**config.mk**
```make
export PLATFORM = asap7
export DESIGN_NAME = bottomhalf_bus_core
export DESIGN_NICKNAME = d
export VERILOG_FILES = /design/src/rtl/bottomhalf_bus_core.sv
export SDC_FILE = /design/constraint.sdc
export NUM_CORES = 1
export LEC_CHECK = 0
export BUFFER_PORTS_ARGS = -buffer_cell BUFx4_ASAP7_75t_R
export CORE_ASPECT_RATIO = 1.4
export CORE_MARGIN = 1
export CORE_UTILIZATION = 61
export CORNER = TC
export DETAILED_ROUTE_END_ITERATION = 8
export PLACE_DENSITY = 0.86
export SYNTH_ARGS = -nofsm -noshare
export SYNTH_HDL_FRONTEND = slang
export SYNTH_SLANG_ARGS = --single-unit
```
**constraint.sdc**
```tcl
# times in ps, capacitances in fF
create_clock -name __osc -period 890 [get_ports __osc]
set_input_delay 133.5 -clock __osc [delete_from_list [all_inputs] [get_ports __osc]]
set_output_delay 133.5 -clock __osc [all_outputs]
set_load 10 [all_outputs]
```
**src/rtl/bottomhalf_bus_core.sv**
```systemverilog
// Host-bus bottom half: synchronises the asynchronous host strobes and turns
// their edges into one-cycle payload write/read pulses. It also serves a small
// set of internal ID/status registers at 8'hFC..8'hFF and runs a microsecond
// delay counter.
//
// Ports:
//   __osc, __rst_n       clock, synchronous active-low reset
//   ale, write, read     raw host strobes (read active-low)
//   data_in / data_out   host data bus, with data_oe as the output enable
//   wr_stb/addr/data     one-cycle payload write
//   rd_stb/addr, rd_data one-cycle payload read; rd_data answers combinationally
//   dly_start, dly_usec  delay request; busy is high while the delay runs
module bottomhalf_bus_core #(
  parameter logic [15:0] TYPE        = 16'h0000,
  parameter logic [7:0]  SUBTYPE     = 8'h00,
  parameter int unsigned ADDR_OK_BIT = 4,
  parameter int unsigned CLK_MHZ     = 24,
  parameter int unsigned DLY_W       = 17,
  parameter int unsigned SYNC_STAGES = 2
) (
  input  logic             __osc,
  input  logic             __rst_n,
  input  logic             ale,
  input  logic             write,
  input  logic             read,
  input  logic [7:0]       data_in,
  output logic [7:0]       data_out,
  output logic             data_oe,
  output logic             wr_stb,
  output logic [7:0]       wr_addr,
  output logic [7:0]       wr_data,
  output logic             rd_stb,
  output logic [7:0]       rd_addr,
  input  logic [7:0]       rd_data,
  input  logic             dly_start,
  input  logic [11:0]      dly_usec,
  output logic             busy
);

  // Product width: wide enough for CLK_MHZ * 4095 and for the 2^DLY_W limit.
  localparam int unsigned PW = (DLY_W + 8 > 44) ? DLY_W + 8 : 44;

  logic [SYNC_STAGES-1:0] ale_sync_q, ale_sync_d;
  logic [SYNC_STAGES-1:0] write_sync_q, write_sync_d;
  logic [SYNC_STAGES-1:0] read_sync_q, read_sync_d;
  logic ale_prev_q, write_prev_q, read_prev_q;
  logic ale_s, write_s, read_s;
  logic ale_fall, write_rise, read_fall;

  logic [7:0] addr_q, addr_d;
  logic [7:0] data_out_q, data_out_d;
  logic [7:0] wr_addr_q, wr_addr_d, wr_data_q, wr_data_d, rd_addr_q, rd_addr_d;
  logic       wr_stb_q, wr_stb_d, rd_stb_q, rd_stb_d;

  logic [DLY_W-1:0] cnt_q, cnt_d, dly_load;
  logic             busy_q, busy_d;
  logic [PW-1:0]    dly_prod, dly_limit;
  logic [7:0]       int_rd_val;

  assign ale_s   = ale_sync_q[SYNC_STAGES-1];
  assign write_s = write_sync_q[SYNC_STAGES-1];
  assign read_s  = read_sync_q[SYNC_STAGES-1];

  assign ale_fall   = ale_prev_q & ~ale_s;
  assign write_rise = ~write_prev_q & write_s;
  assign read_fall  = read_prev_q & ~read_s;

  assign dly_prod  = PW'(CLK_MHZ) * PW'(dly_usec);
  assign dly_limit = PW'(1) << DLY_W;
  assign dly_load  = (dly_prod > dly_limit) ? {DLY_W{1'b1}} : DLY_W'(dly_prod - PW'(1));

  always_comb begin
    int_rd_val = 8'h00;
    unique case (addr_q[1:0])
      2'b00: int_rd_val = {7'b0, busy_q};
      2'b01: int_rd_val = TYPE[7:0];
      2'b10: int_rd_val = TYPE[15:8];
      2'b11: int_rd_val = SUBTYPE;
      default: int_rd_val = 8'h00;
    endcase
  end

  always_comb begin
    ale_sync_d   = {ale_sync_q[SYNC_STAGES-2:0], ale};
    write_sync_d = {write_sync_q[SYNC_STAGES-2:0], write};
    read_sync_d  = {read_sync_q[SYNC_STAGES-2:0], read};
    addr_d     = addr_q;
    data_out_d = data_out_q;
    wr_addr_d  = wr_addr_q;
    wr_data_d  = wr_data_q;
    rd_addr_d  = rd_addr_q;
    wr_stb_d   = 1'b0;
    rd_stb_d   = 1'b0;

    if (ale_fall) addr_d = data_in;
    // Strobes below use addr_q, so a same-cycle ale edge sees the old address.
    if (write_rise) begin
      wr_stb_d  = 1'b1;
      wr_addr_d = addr_q;
      wr_data_d = data_in;
    end
    // Payload data arrives the cycle after rd_stb.
    if (rd_stb_q) data_out_d = rd_data;
    if (read_fall) begin
      if (&addr_q[7:2]) begin
        data_out_d = int_rd_val;
      end else begin
        rd_stb_d  = 1'b1;
        rd_addr_d = addr_q;
      end
    end
  end

  always_comb begin
    cnt_d  = cnt_q;
    busy_d = busy_q;
    if (busy_q) begin
      if (cnt_q == '0) busy_d = 1'b0;
      else             cnt_d  = cnt_q - 1'b1;
    end else if (dly_start && (dly_usec != 12'd0)) begin
      cnt_d  = dly_load;
      busy_d = 1'b1;
    end
  end

  always_ff @(posedge __osc) begin
    if (!__rst_n) begin
      ale_sync_q   <= '1;
      write_sync_q <= '1;
      read_sync_q  <= '1;
      ale_prev_q   <= 1'b1;
      write_prev_q <= 1'b1;
      read_prev_q  <= 1'b1;
      addr_q       <= 8'h00;
      data_out_q   <= 8'h00;
      wr_addr_q    <= 8'h00;
      wr_data_q    <= 8'h00;
      rd_addr_q    <= 8'h00;
      wr_stb_q     <= 1'b0;
      rd_stb_q     <= 1'b0;
      cnt_q        <= '0;
      busy_q       <= 1'b0;
    end else begin
      ale_sync_q   <= ale_sync_d;
      write_sync_q <= write_sync_d;
      read_sync_q  <= read_sync_d;
      ale_prev_q   <= ale_s;
      write_prev_q <= write_s;
      read_prev_q  <= read_s;
      addr_q       <= addr_d;
      data_out_q   <= data_out_d;
      wr_addr_q    <= wr_addr_d;
      wr_data_q    <= wr_data_d;
      rd_addr_q    <= rd_addr_d;
      wr_stb_q     <= wr_stb_d;
      rd_stb_q     <= rd_stb_d;
      cnt_q        <= cnt_d;
      busy_q       <= busy_d;
    end
  end

  assign data_out = data_out_q;
  assign data_oe  = ~read & addr_q[ADDR_OK_BIT];
  assign wr_stb   = wr_stb_q;
  assign wr_addr  = wr_addr_q;
  assign wr_data  = wr_data_q;
  assign rd_stb   = rd_stb_q;
  assign rd_addr  = rd_addr_q;
  assign busy     = busy_q;

endmodule

```
# --- After elaboration in Yosys (flattened, before gate mapping) ---
# Cells that the tools add are included.
totals:
  reg_bits: 69
  input_bits: 34
  out_inout_bits: 36
  elab_cells: 55
op_classes:
  eq_ne: 4
  reduce_logical: 10
  n_mux: 13
  n_bitwise: 9
  addsub: 2
  n_lt_le_gt_ge: 1
  multipliers: 1
op_table:
  columns: ["cell", "count"]
  rows:
  - ["$mux W17", 4]
  - ["$sub A17 B1 Y17 const B", 2]
  - ["$mux W8", 3]
  - ["$gt A17 B18 Y1 const B", 1]
  - ["$logic_not A17 Y1", 1]
  - ["$pmux W8 S2", 1]
  - ["$mul A2 B12 Y14 const A", 1]
  - ["$reduce_bool A12 Y1", 1]
  - ["$reduce_and A2 Y1", 3]
  - ["$reduce_and A6 Y1", 1]
  - ["$mux W1", 5]
  - ["$not A1 Y1", 5]
  - ["$and A1 B1 Y1", 4]
  - ["$eq A2 B2 Y1 const B", 2]
  - ["$reduce_or A3 Y1", 1]
  - ["$eq A2 B1 Y1 const B", 1]
  - ["$logic_not A2 Y1", 1]
  - ["$ne A2 B2 Y1 const B", 1]
  - ["$reduce_bool A2 Y1", 1]
  - ["$logic_and A1 B1 Y1", 1]

# --- Longest topological paths before layout ---
# Gate-level depths: netlist of the first run.
logic_depth:
  depth_word: 5
  mapped_depth: 9

# --- Worst setup path before layout of the first run ---
# Ideal clock, no wire load.
synth_timing:
  path_kind: "input port to flip-flop"
  from: "input port dly_usec[0]"
  to: "register cnt_q[4]"
  t_arrival_ps: 370.7
  stages: 9
  n_path_buf: 3
  required_ps: 869.3
  path_slack_ps: 498.6
  cell_sequence: "BUFx3 -> OR4x1 -> NOR2x1 -> AO211x2 -> BUFx4f -> OAI21x1 -> BUFx3 -> OA222x2 -> NOR2x2"
synth_via:
  elab_chain_len: 5
  word_cells_on_any_way: 10
  cone_classes: "add/sub: 1; mul: 1; order compare: 1; mux: 3; reduce/logical: 4"
synth_lines:
  columns: ["element", "line", "source"]
  rows:
  - ["start, declared", "36", "input logic [11:0] dly_usec,"]
  - ["$mul A2 B12 Y14", "68", "assign dly_prod = PW'(CLK_MHZ) * PW'(dly_usec);"]
  - ["$sub A17 B1 Y17 or $gt A17 B18 Y1 (tied branches)", "70", "assign dly_load = (dly_prod > dly_limit) ? {DLY_W{1'b1}} : DLY_W'(dly_prod - PW'(1));"]
  - ["$mux W17", "70", null]
  - ["$mux W17", "120", "end else if (dly_start && (dly_usec != 12'd0)) begin"]
  - ["$mux W17", "117", "if (busy_q) begin"]
  - ["end signal, assigned", "157", "cnt_q <= cnt_d;"]
  - ["end, declared", "55", "logic [DLY_W-1:0] cnt_q, cnt_d, dly_load;"]
# Several ways; a longest one is shown, not always the timed one. The select of a mux whose other input is x is not followed.
# A chain may end at the register's enable or synchronous reset.

# --- Worst setup path in the final report of the first run ---
layout_timing:
  from: "register busy_q, in the netlist busy"
  to: "output port busy"
layout_lines:
  columns: ["element", "line", "source"]
  rows:
  - ["start, declared", "56", "logic busy_q, busy_d;"]
  - ["start signal, assigned", "158", "busy_q <= busy_d;"]
  - ["end, declared", "37", "output logic busy"]
# No word-level cell between the ends.

==> out/metrics.yaml, run 1 <==
grt_max_degree: 61
ant_nets: 0
fin_crit_ps: 454.5
avgSynthCellArea_um2: 0.1256
drive_above_1_share: 0.4197
postCtsHoldBufs: 0
pre_cts_slack_ps: 465.2
synth_cell_type_count: 39
path_class: "reg2out"
place_congestion: 0.5439
grt_overflow: 0
ys_warn_count: 1
final_cells: 580
critical_path_peak_fanout: 18
syn_inst: 442
design_area_um2: 64.28
p_total_uw: 228.6
h-tree-depth: 3
clk_pin_slew_ps: 21
cap_violations: 0
clock_sinks: 69
die_width_um: 10.06
fillerInstances: 448
hp-start: "ale_sync_q[0]$_SDFF_PN1_"
min_period_over_period: 0.5106
fin_worst_hold_slack_ps: 43.94
die_h_um: 13.29
ys_seq_elements: 69
cts_tree: "done"
wire_per_inst_um: 1.688
clock_latency_ps: 61
cts_resized: 0
fin_util: 0.7266
hold_viol: 0
r2r_end: "cnt_q[3]$_SDFFE_PN0P_"
syn2layout_area_growth_pct: 15.78
nets: 528
core_area_um2: 88.47
finClkSkew_ps: 4.300
track_usage: 0.09210
grt_use_m2: 0.1862
syn_nets: 476
place_area_um2: 62.62
vdd_drop_max_mv: 1.197
worst_pin_slew_ps: 145.7
synth_top_area_frac: 0.3624
place_inst: 565
viasPerCell: 6.774
yosysTopAreaCell: "DFFHQNx1"
critPathLaunchType: "register"
syn_area_um2: 55.52
wl_um: 979
ys.flop_type: "DFFHQNx1"
finalSetupViolCount: 0
dp_hpwl_um: 747.7
ys_async_sr_fraction: 0
cellPowerDensity_nw_per_um2: 3556
io_buffers: 69
wl_m4_um: 77
cts_buffers: 9
routed-via-count: 3929
grt_pass1_vias: 3745
grt_pass1_wl_mm: 1.630
cts_setup_buffers: 0
io_pins: 70
fin_ws_ps: 435.5
rsz0062_at_grt: "false"
min_path_type: "reg2reg"
drv_slew: 0
max-slew-margin-rel: 0.5446
reg2regPathDepth: 6
rrSetupSlack_ps: 485
first_pass_iters: 3
ys_seq_area_frac: 0.3624
clock.fmax_ghz: 2.200
cts_buffer_depth: 2
dr_wl_m3_um: 511
use_m3: 0.1952
p_leak_nw: 58.99
grt_use_m4: 0.02895
antennaDiodeCount: 0
drc: 0
rows: 41
top_usage_layer: "M3"
whs_path_depth: 1
ys_top_cells_by_area: "DFFHQNx1, OA211x2, AO21x1"
cts-root-buf: "BUFx4"
die-area_um2: 133.7
wirelength_m2_um: 344
status: "complete, no violations"
first_iter_violations: 121
start_util: 0.6276
finalSetupTns_ps: 0
required_ps: 757
arrival_ps: 321
timing.rr.start: "busy$_SDFF_PN0_"
worst_setup_path_end_kind: "output pin"
hold-path-endpoint: "ale_sync_q[1]$_SDFF_PN1_"
[synth_stat cells (4+ instances only)]
cell type  instances
INVx1             65
XNOR2x2           17
AND2x2            15
BUFx2             18
NAND2x1           24
AO221x1            4
OR2x2             14
AOI21x1            7
NOR2x1            10
DFFHQNx1          69
AND3x1            20
OR3x1              6
AO21x1            57
OR4x1              6
OA21x2            18
BUFx3              7
AND4x1             4
OA211x2           46
[power breakdown]
part / switching [mW] / total, mW / internal [mW]
registers: 0.00624 / 0.105 / 0.0989
logic: 0.0294 / 0.0611 / 0.0317
clock network: 0.0294 / 0.0622 / 0.0328
total: 0.0650 / 0.229 / 0.163
[state kept, by name, indices dropped and copies added, names as in the netlist]
signal        count
addr_q            8
wr_stb            1
ale_prev_q        1
data_out          8
write_prev_q      1
read_sync_q       2
write_sync_q      2
wr_addr           8
wr_data           8
read_prev_q       1
busy              1
ale_sync_q        2
rd_addr           8
cnt_q            17
rd_stb            1
[logic make-up after synthesis]
group | Yosys count | share of synthesized area
compound gates | 149 | 0.2918
xor+xnor | 21 | 0.06092
fa+ha+maj | 1 | 0.002363
buf+inv | 93 | 0.09322
flops | 69 | 0.3624
simple gates | 109 | 0.1893
[final cells by class]
type / instances / area [µm²] / share of cell area
well taps: 82 / 2.391 / 0.03720
inverters: 65 / 2.843 / 0.04423
repair buffers: 69 / 7.042 / 0.1095
multi-input cells: 280 / 30.22 / 0.4702
clock buffers: 15 / 1.662 / 0.02586
flip-flops and latches: 69 / 20.12 / 0.3130
[placed cells by master (no fill, tap or decap), types with 4 or more instances in the layout]
master	synthesis	layout
AND2x2	15	15
AND3x1	20	20
AND4x1	4	4
AO21x1	57	57
AO221x1	4	4
AOI21x1	7	7
BUFx4	0	78
DFFHQNx1	69	69
INVx1	65	65
NAND2x1	24	24
NOR2x1	10	10
OA211x2	46	46
OA21x2	18	18
OR2x2	14	14
OR3x1	6	6
OR4x1	6	6
XNOR2x2	17	17
[worst max-delay path by stage]
stage                                  endpoint       startpoint  slack, ps
after CTS                                  busy  busy$_SDFF_PN0_        435
after floorplan           cnt_q[4]$_SDFFE_PN0P_      dly_usec[0]        499
after global placement    cnt_q[2]$_SDFFE_PN0P_      dly_usec[2]        466
after global routing                       busy  busy$_SDFF_PN0_        421
after detailed placement  cnt_q[2]$_SDFFE_PN0P_      dly_usec[2]        465
final                                      busy  busy$_SDFF_PN0_        436
[worst max-delay path, cell delays in order (launching register included)]
cell      delay [ps]
DFFHQNx1         112
INVx1             80
BUFx4             65
[layer usage]
metal	vias up	part of all wire
M1	1629	-
M7	-	0
M3	169	0.52
M2	2086	0.35
M5	0	0.046
M4	45	0.079
M6	0	0
(Power assumes the default switching activity.)
==> inputs of run 2 (changes only) <==
--- a/config.mk
+++ b/config.mk
@@ -8,10 +8,10 @@
 export BUFFER_PORTS_ARGS = -buffer_cell BUFx4_ASAP7_75t_R
 export CORE_ASPECT_RATIO = 1.4
 export CORE_MARGIN = 1
-export CORE_UTILIZATION = 61
+export CORE_UTILIZATION = 57
 export CORNER = TC
 export DETAILED_ROUTE_END_ITERATION = 8
-export PLACE_DENSITY = 0.86
+export PLACE_DENSITY = 0.82
 export SYNTH_ARGS = -nofsm -noshare
 export SYNTH_HDL_FRONTEND = slang
 export SYNTH_SLANG_ARGS = --single-unit
==> constraint.sdc (replaced) <==
# times in ps, capacitances in fF
create_clock -name __osc -period 470 [get_ports __osc]
set_input_delay 70.5 -clock __osc [delete_from_list [all_inputs] [get_ports __osc]]
set_output_delay 70.5 -clock __osc [all_outputs]
set_load 10 [all_outputs]
==> run 2 against run 1 <==
Against the previous run: first-iteration DRC count down 3.3%; cell count rose by 0.86%; sequential power up 89%; combinational power increased by 91%; register-to-register slack lost 370 ps; sequential share of layout area decreased by 0.15 points; count of clock-buffer cells in the layout is 1 lower; critical endpoint is now cnt_q[11]$_SDFFE_PN0P_; die area rose by 5.8%; clock skew fell by 0.62 ps.
==> out/metrics.yaml, run 2 (synthesis results as in run 1) <==
wirelength_m2_um: 348  # was 344 µm
die-area_um2: 141.4  # was 133.7 µm²
drv_slew: 0  # unchanged
slowest_delay_ps: 78  # was 112 ps
fin_worst_hold_slack_ps: 36.07  # was 43.94 ps
rsz0062_at_grt: "false"  # unchanged
first_pass_iters: 4  # was 3
status: "complete, no violations"  # unchanged
cellPowerDensity_nw_per_um2: 6754  # was 3556 nW/µm²
dp_hpwl_um: 745.5  # was 747.7 µm
die_h_um: 13.68  # was 13.29 µm
max-slew-margin-rel: 0.5840  # was 0.5446
grt_pass1_wl_mm: 1.680  # was 1.630 mm
place_congestion: 0.5722  # was 0.5439
critical_path_peak_fanout: 16  # was 18
cts-root-buf: "BUFx4"  # unchanged
rrSetupSlack_ps: 117  # was 485 ps
clk_pin_slew_ps: 22  # was 21 ps
io_buffers: 69  # unchanged
p_leak_nw: 59.29  # was 58.99 nW
p_total_uw: 436.3  # was 228.6 µW
fillerInstances: 505  # was 448
start_util: 0.5926  # was 0.6276
arrival_ps: 403  # was 321 ps
crit_family: "simple AND/OR/NAND/NOR gates"  # was buffers and inverters
drive_above_1_share: 0.4232  # was 0.4197
crit_path_start: "cnt_q[3]$_SDFFE_PN0P_"  # was busy$_SDFF_PN0_
crit_end: "cnt_q[11]$_SDFFE_PN0P_"  # was busy
cap_violations: 0  # unchanged
crit_cells: 7  # was 2
worst_pin_slew_ps: 133.1  # was 145.7 ps
finalSetupViolCount: 0  # unchanged
slowest_stage: "DFFHQNx1"  # unchanged
ant_nets: 0  # unchanged
cts_setup_buffers: 0  # unchanged
final_common_cell: "BUFx4"  # unchanged
core_area_um2: 93.69  # was 88.47 µm²
place_area_um2: 62.85  # was 62.62 µm²
regMostFlops: "cnt_q"  # unchanged
critPathLaunchType: "register"  # unchanged
track_usage: 0.09025  # was 0.09210
hold_viol: 0  # unchanged
grt_pass1_vias: 3818  # was 3745
path_class: "reg2reg"  # was reg2out
fin_crit_ps: 353.2
place_inst: 569  # was 565
cts_buffers: 9  # unchanged
min_period_over_period: 0.7514
rows: 42  # was 41
clock_sinks: 69  # unchanged
finalSetupTns_ps: 0  # unchanged
final_cells: 585  # was 580
worst_setup_path_end_kind: "register"  # was output pin
required_ps: 520  # was 757 ps
vdd_drop_max_mv: 2.123  # was 1.197 mV
largest_reg_flops: 17  # unchanged
critPathBufInv: 0  # was 2
reg2regPathDepth: 7  # was 6
syn2layout_area_growth_pct: 16.33  # was 15.78%
clock_latency_ps: 62  # was 61 ps
nets: 530  # was 528
wl_m4_um: 79  # was 77 µm
wl_mm: 1.001  # was 979 µm
cts_buffer_depth: 2  # unchanged
cts_resized: 0  # unchanged
wire_per_inst_um: 1.711  # was 1.688 µm
min_path_type: "in2reg"  # was reg2reg
finClkSkew_ps: 3.681  # was 4.300 ps
routed-via-count: 3965  # was 3929
grt_overflow: 0  # unchanged
layout_common_cells: "BUFx4, DFFHQNx1, INVx1, AO21x1, OA211x2"  # unchanged
r2r_end: "cnt_q[11]$_SDFFE_PN0P_"  # was cnt_q[3]$_SDFFE_PN0P_
grt_max_degree: 61  # unchanged
first_iter_violations: 117  # was 121
drc: 0  # unchanged
timing.rr.start: "cnt_q[3]$_SDFFE_PN0P_"  # was busy$_SDFF_PN0_
antennaDiodeCount: 0  # unchanged
cts_tree: "done"  # unchanged
dr_wl_m3_um: 537  # was 511 µm
die_width_um: 10.34  # was 10.06 µm
viasPerCell: 6.778  # was 6.774
postCtsHoldBufs: 0  # unchanged
clock.fmax_ghz: 2.832
h-tree-depth: 3  # unchanged
design_area_um2: 64.59  # was 64.28 µm²
io_pins: 70  # unchanged
worstPathCellList: "AND3x2 -> AND5x2 -> AND5x2 -> OA21x2 -> AO21x1 -> AO21x1 -> OA211x2"  # was INVx1 -> BUFx4
## run 2: changes by cell type in the layout (fill, tap and decap cells not counted)
cell	before	now
BUFx10	2	1
BUFx2	3	0
BUFx3	0	2
BUFx4f	1	4
INVx3	0	2
## run 2: where the power goes
group	leakage (nW)	internal (mW)	switching, mW	total, mW
logic	41.9	0.0606	0.0569	0.117
clock network	2.08	0.0603	0.0607	0.121
registers	15.3	0.187	0.0106	0.198
## run 2: worst min-delay path by stage
stage / from / to / slack [ps] / cells after the start
after floorplan: ale_sync_q[0]$_SDFF_PN1_ / ale_sync_q[1]$_SDFF_PN1_ / 46 / 1
after global placement: write_sync_q[0]$_SDFF_PN1_ / write_sync_q[1]$_SDFF_PN1_ / 46 / 1
after detailed placement: ale_sync_q[0]$_SDFF_PN1_ / ale_sync_q[1]$_SDFF_PN1_ / 46 / 1
after CTS: ale / ale_sync_q[0]$_SDFF_PN1_ / 35 / 2
after global routing: ale / ale_sync_q[0]$_SDFF_PN1_ / 32 / 2
final: ale / ale_sync_q[0]$_SDFF_PN1_ / 36 / 2
## run 2: layout make-up
class | count | area [µm²] | area share
timing repair buffer | 71 | 7.217 | 0.1117
multi-input combinational | 280 | 30.22 | 0.4679
clock inverter | 2 | 0.1458 | 0.002257
sequential | 69 | 20.12 | 0.3115
clock buffer | 14 | 1.589 | 0.02460
tap | 84 | 2.449 | 0.03792
inverter | 65 | 2.843 | 0.04402
## run 2: metal layers
metal	up-vias	part of all wire	global-route usage
M5	0	0.035	0.03712
M3	210	0.54	0.2017
M4	39	0.079	0.02335
M7	-	0	0
M6	0	0	0
M2	2082	0.35	0.1752
M1	1634	-	-
## run 2: stage by stage
stage          setup WS, ps    util
6_report              116.8  0.6894
5_1_grt               108.1  0.6894
4_1_cts               117.5  0.6894
3_5_place_dp          108.7  0.6709
3_3_place_gp          110.8  0.6709
2_1_floorplan         141.6       -
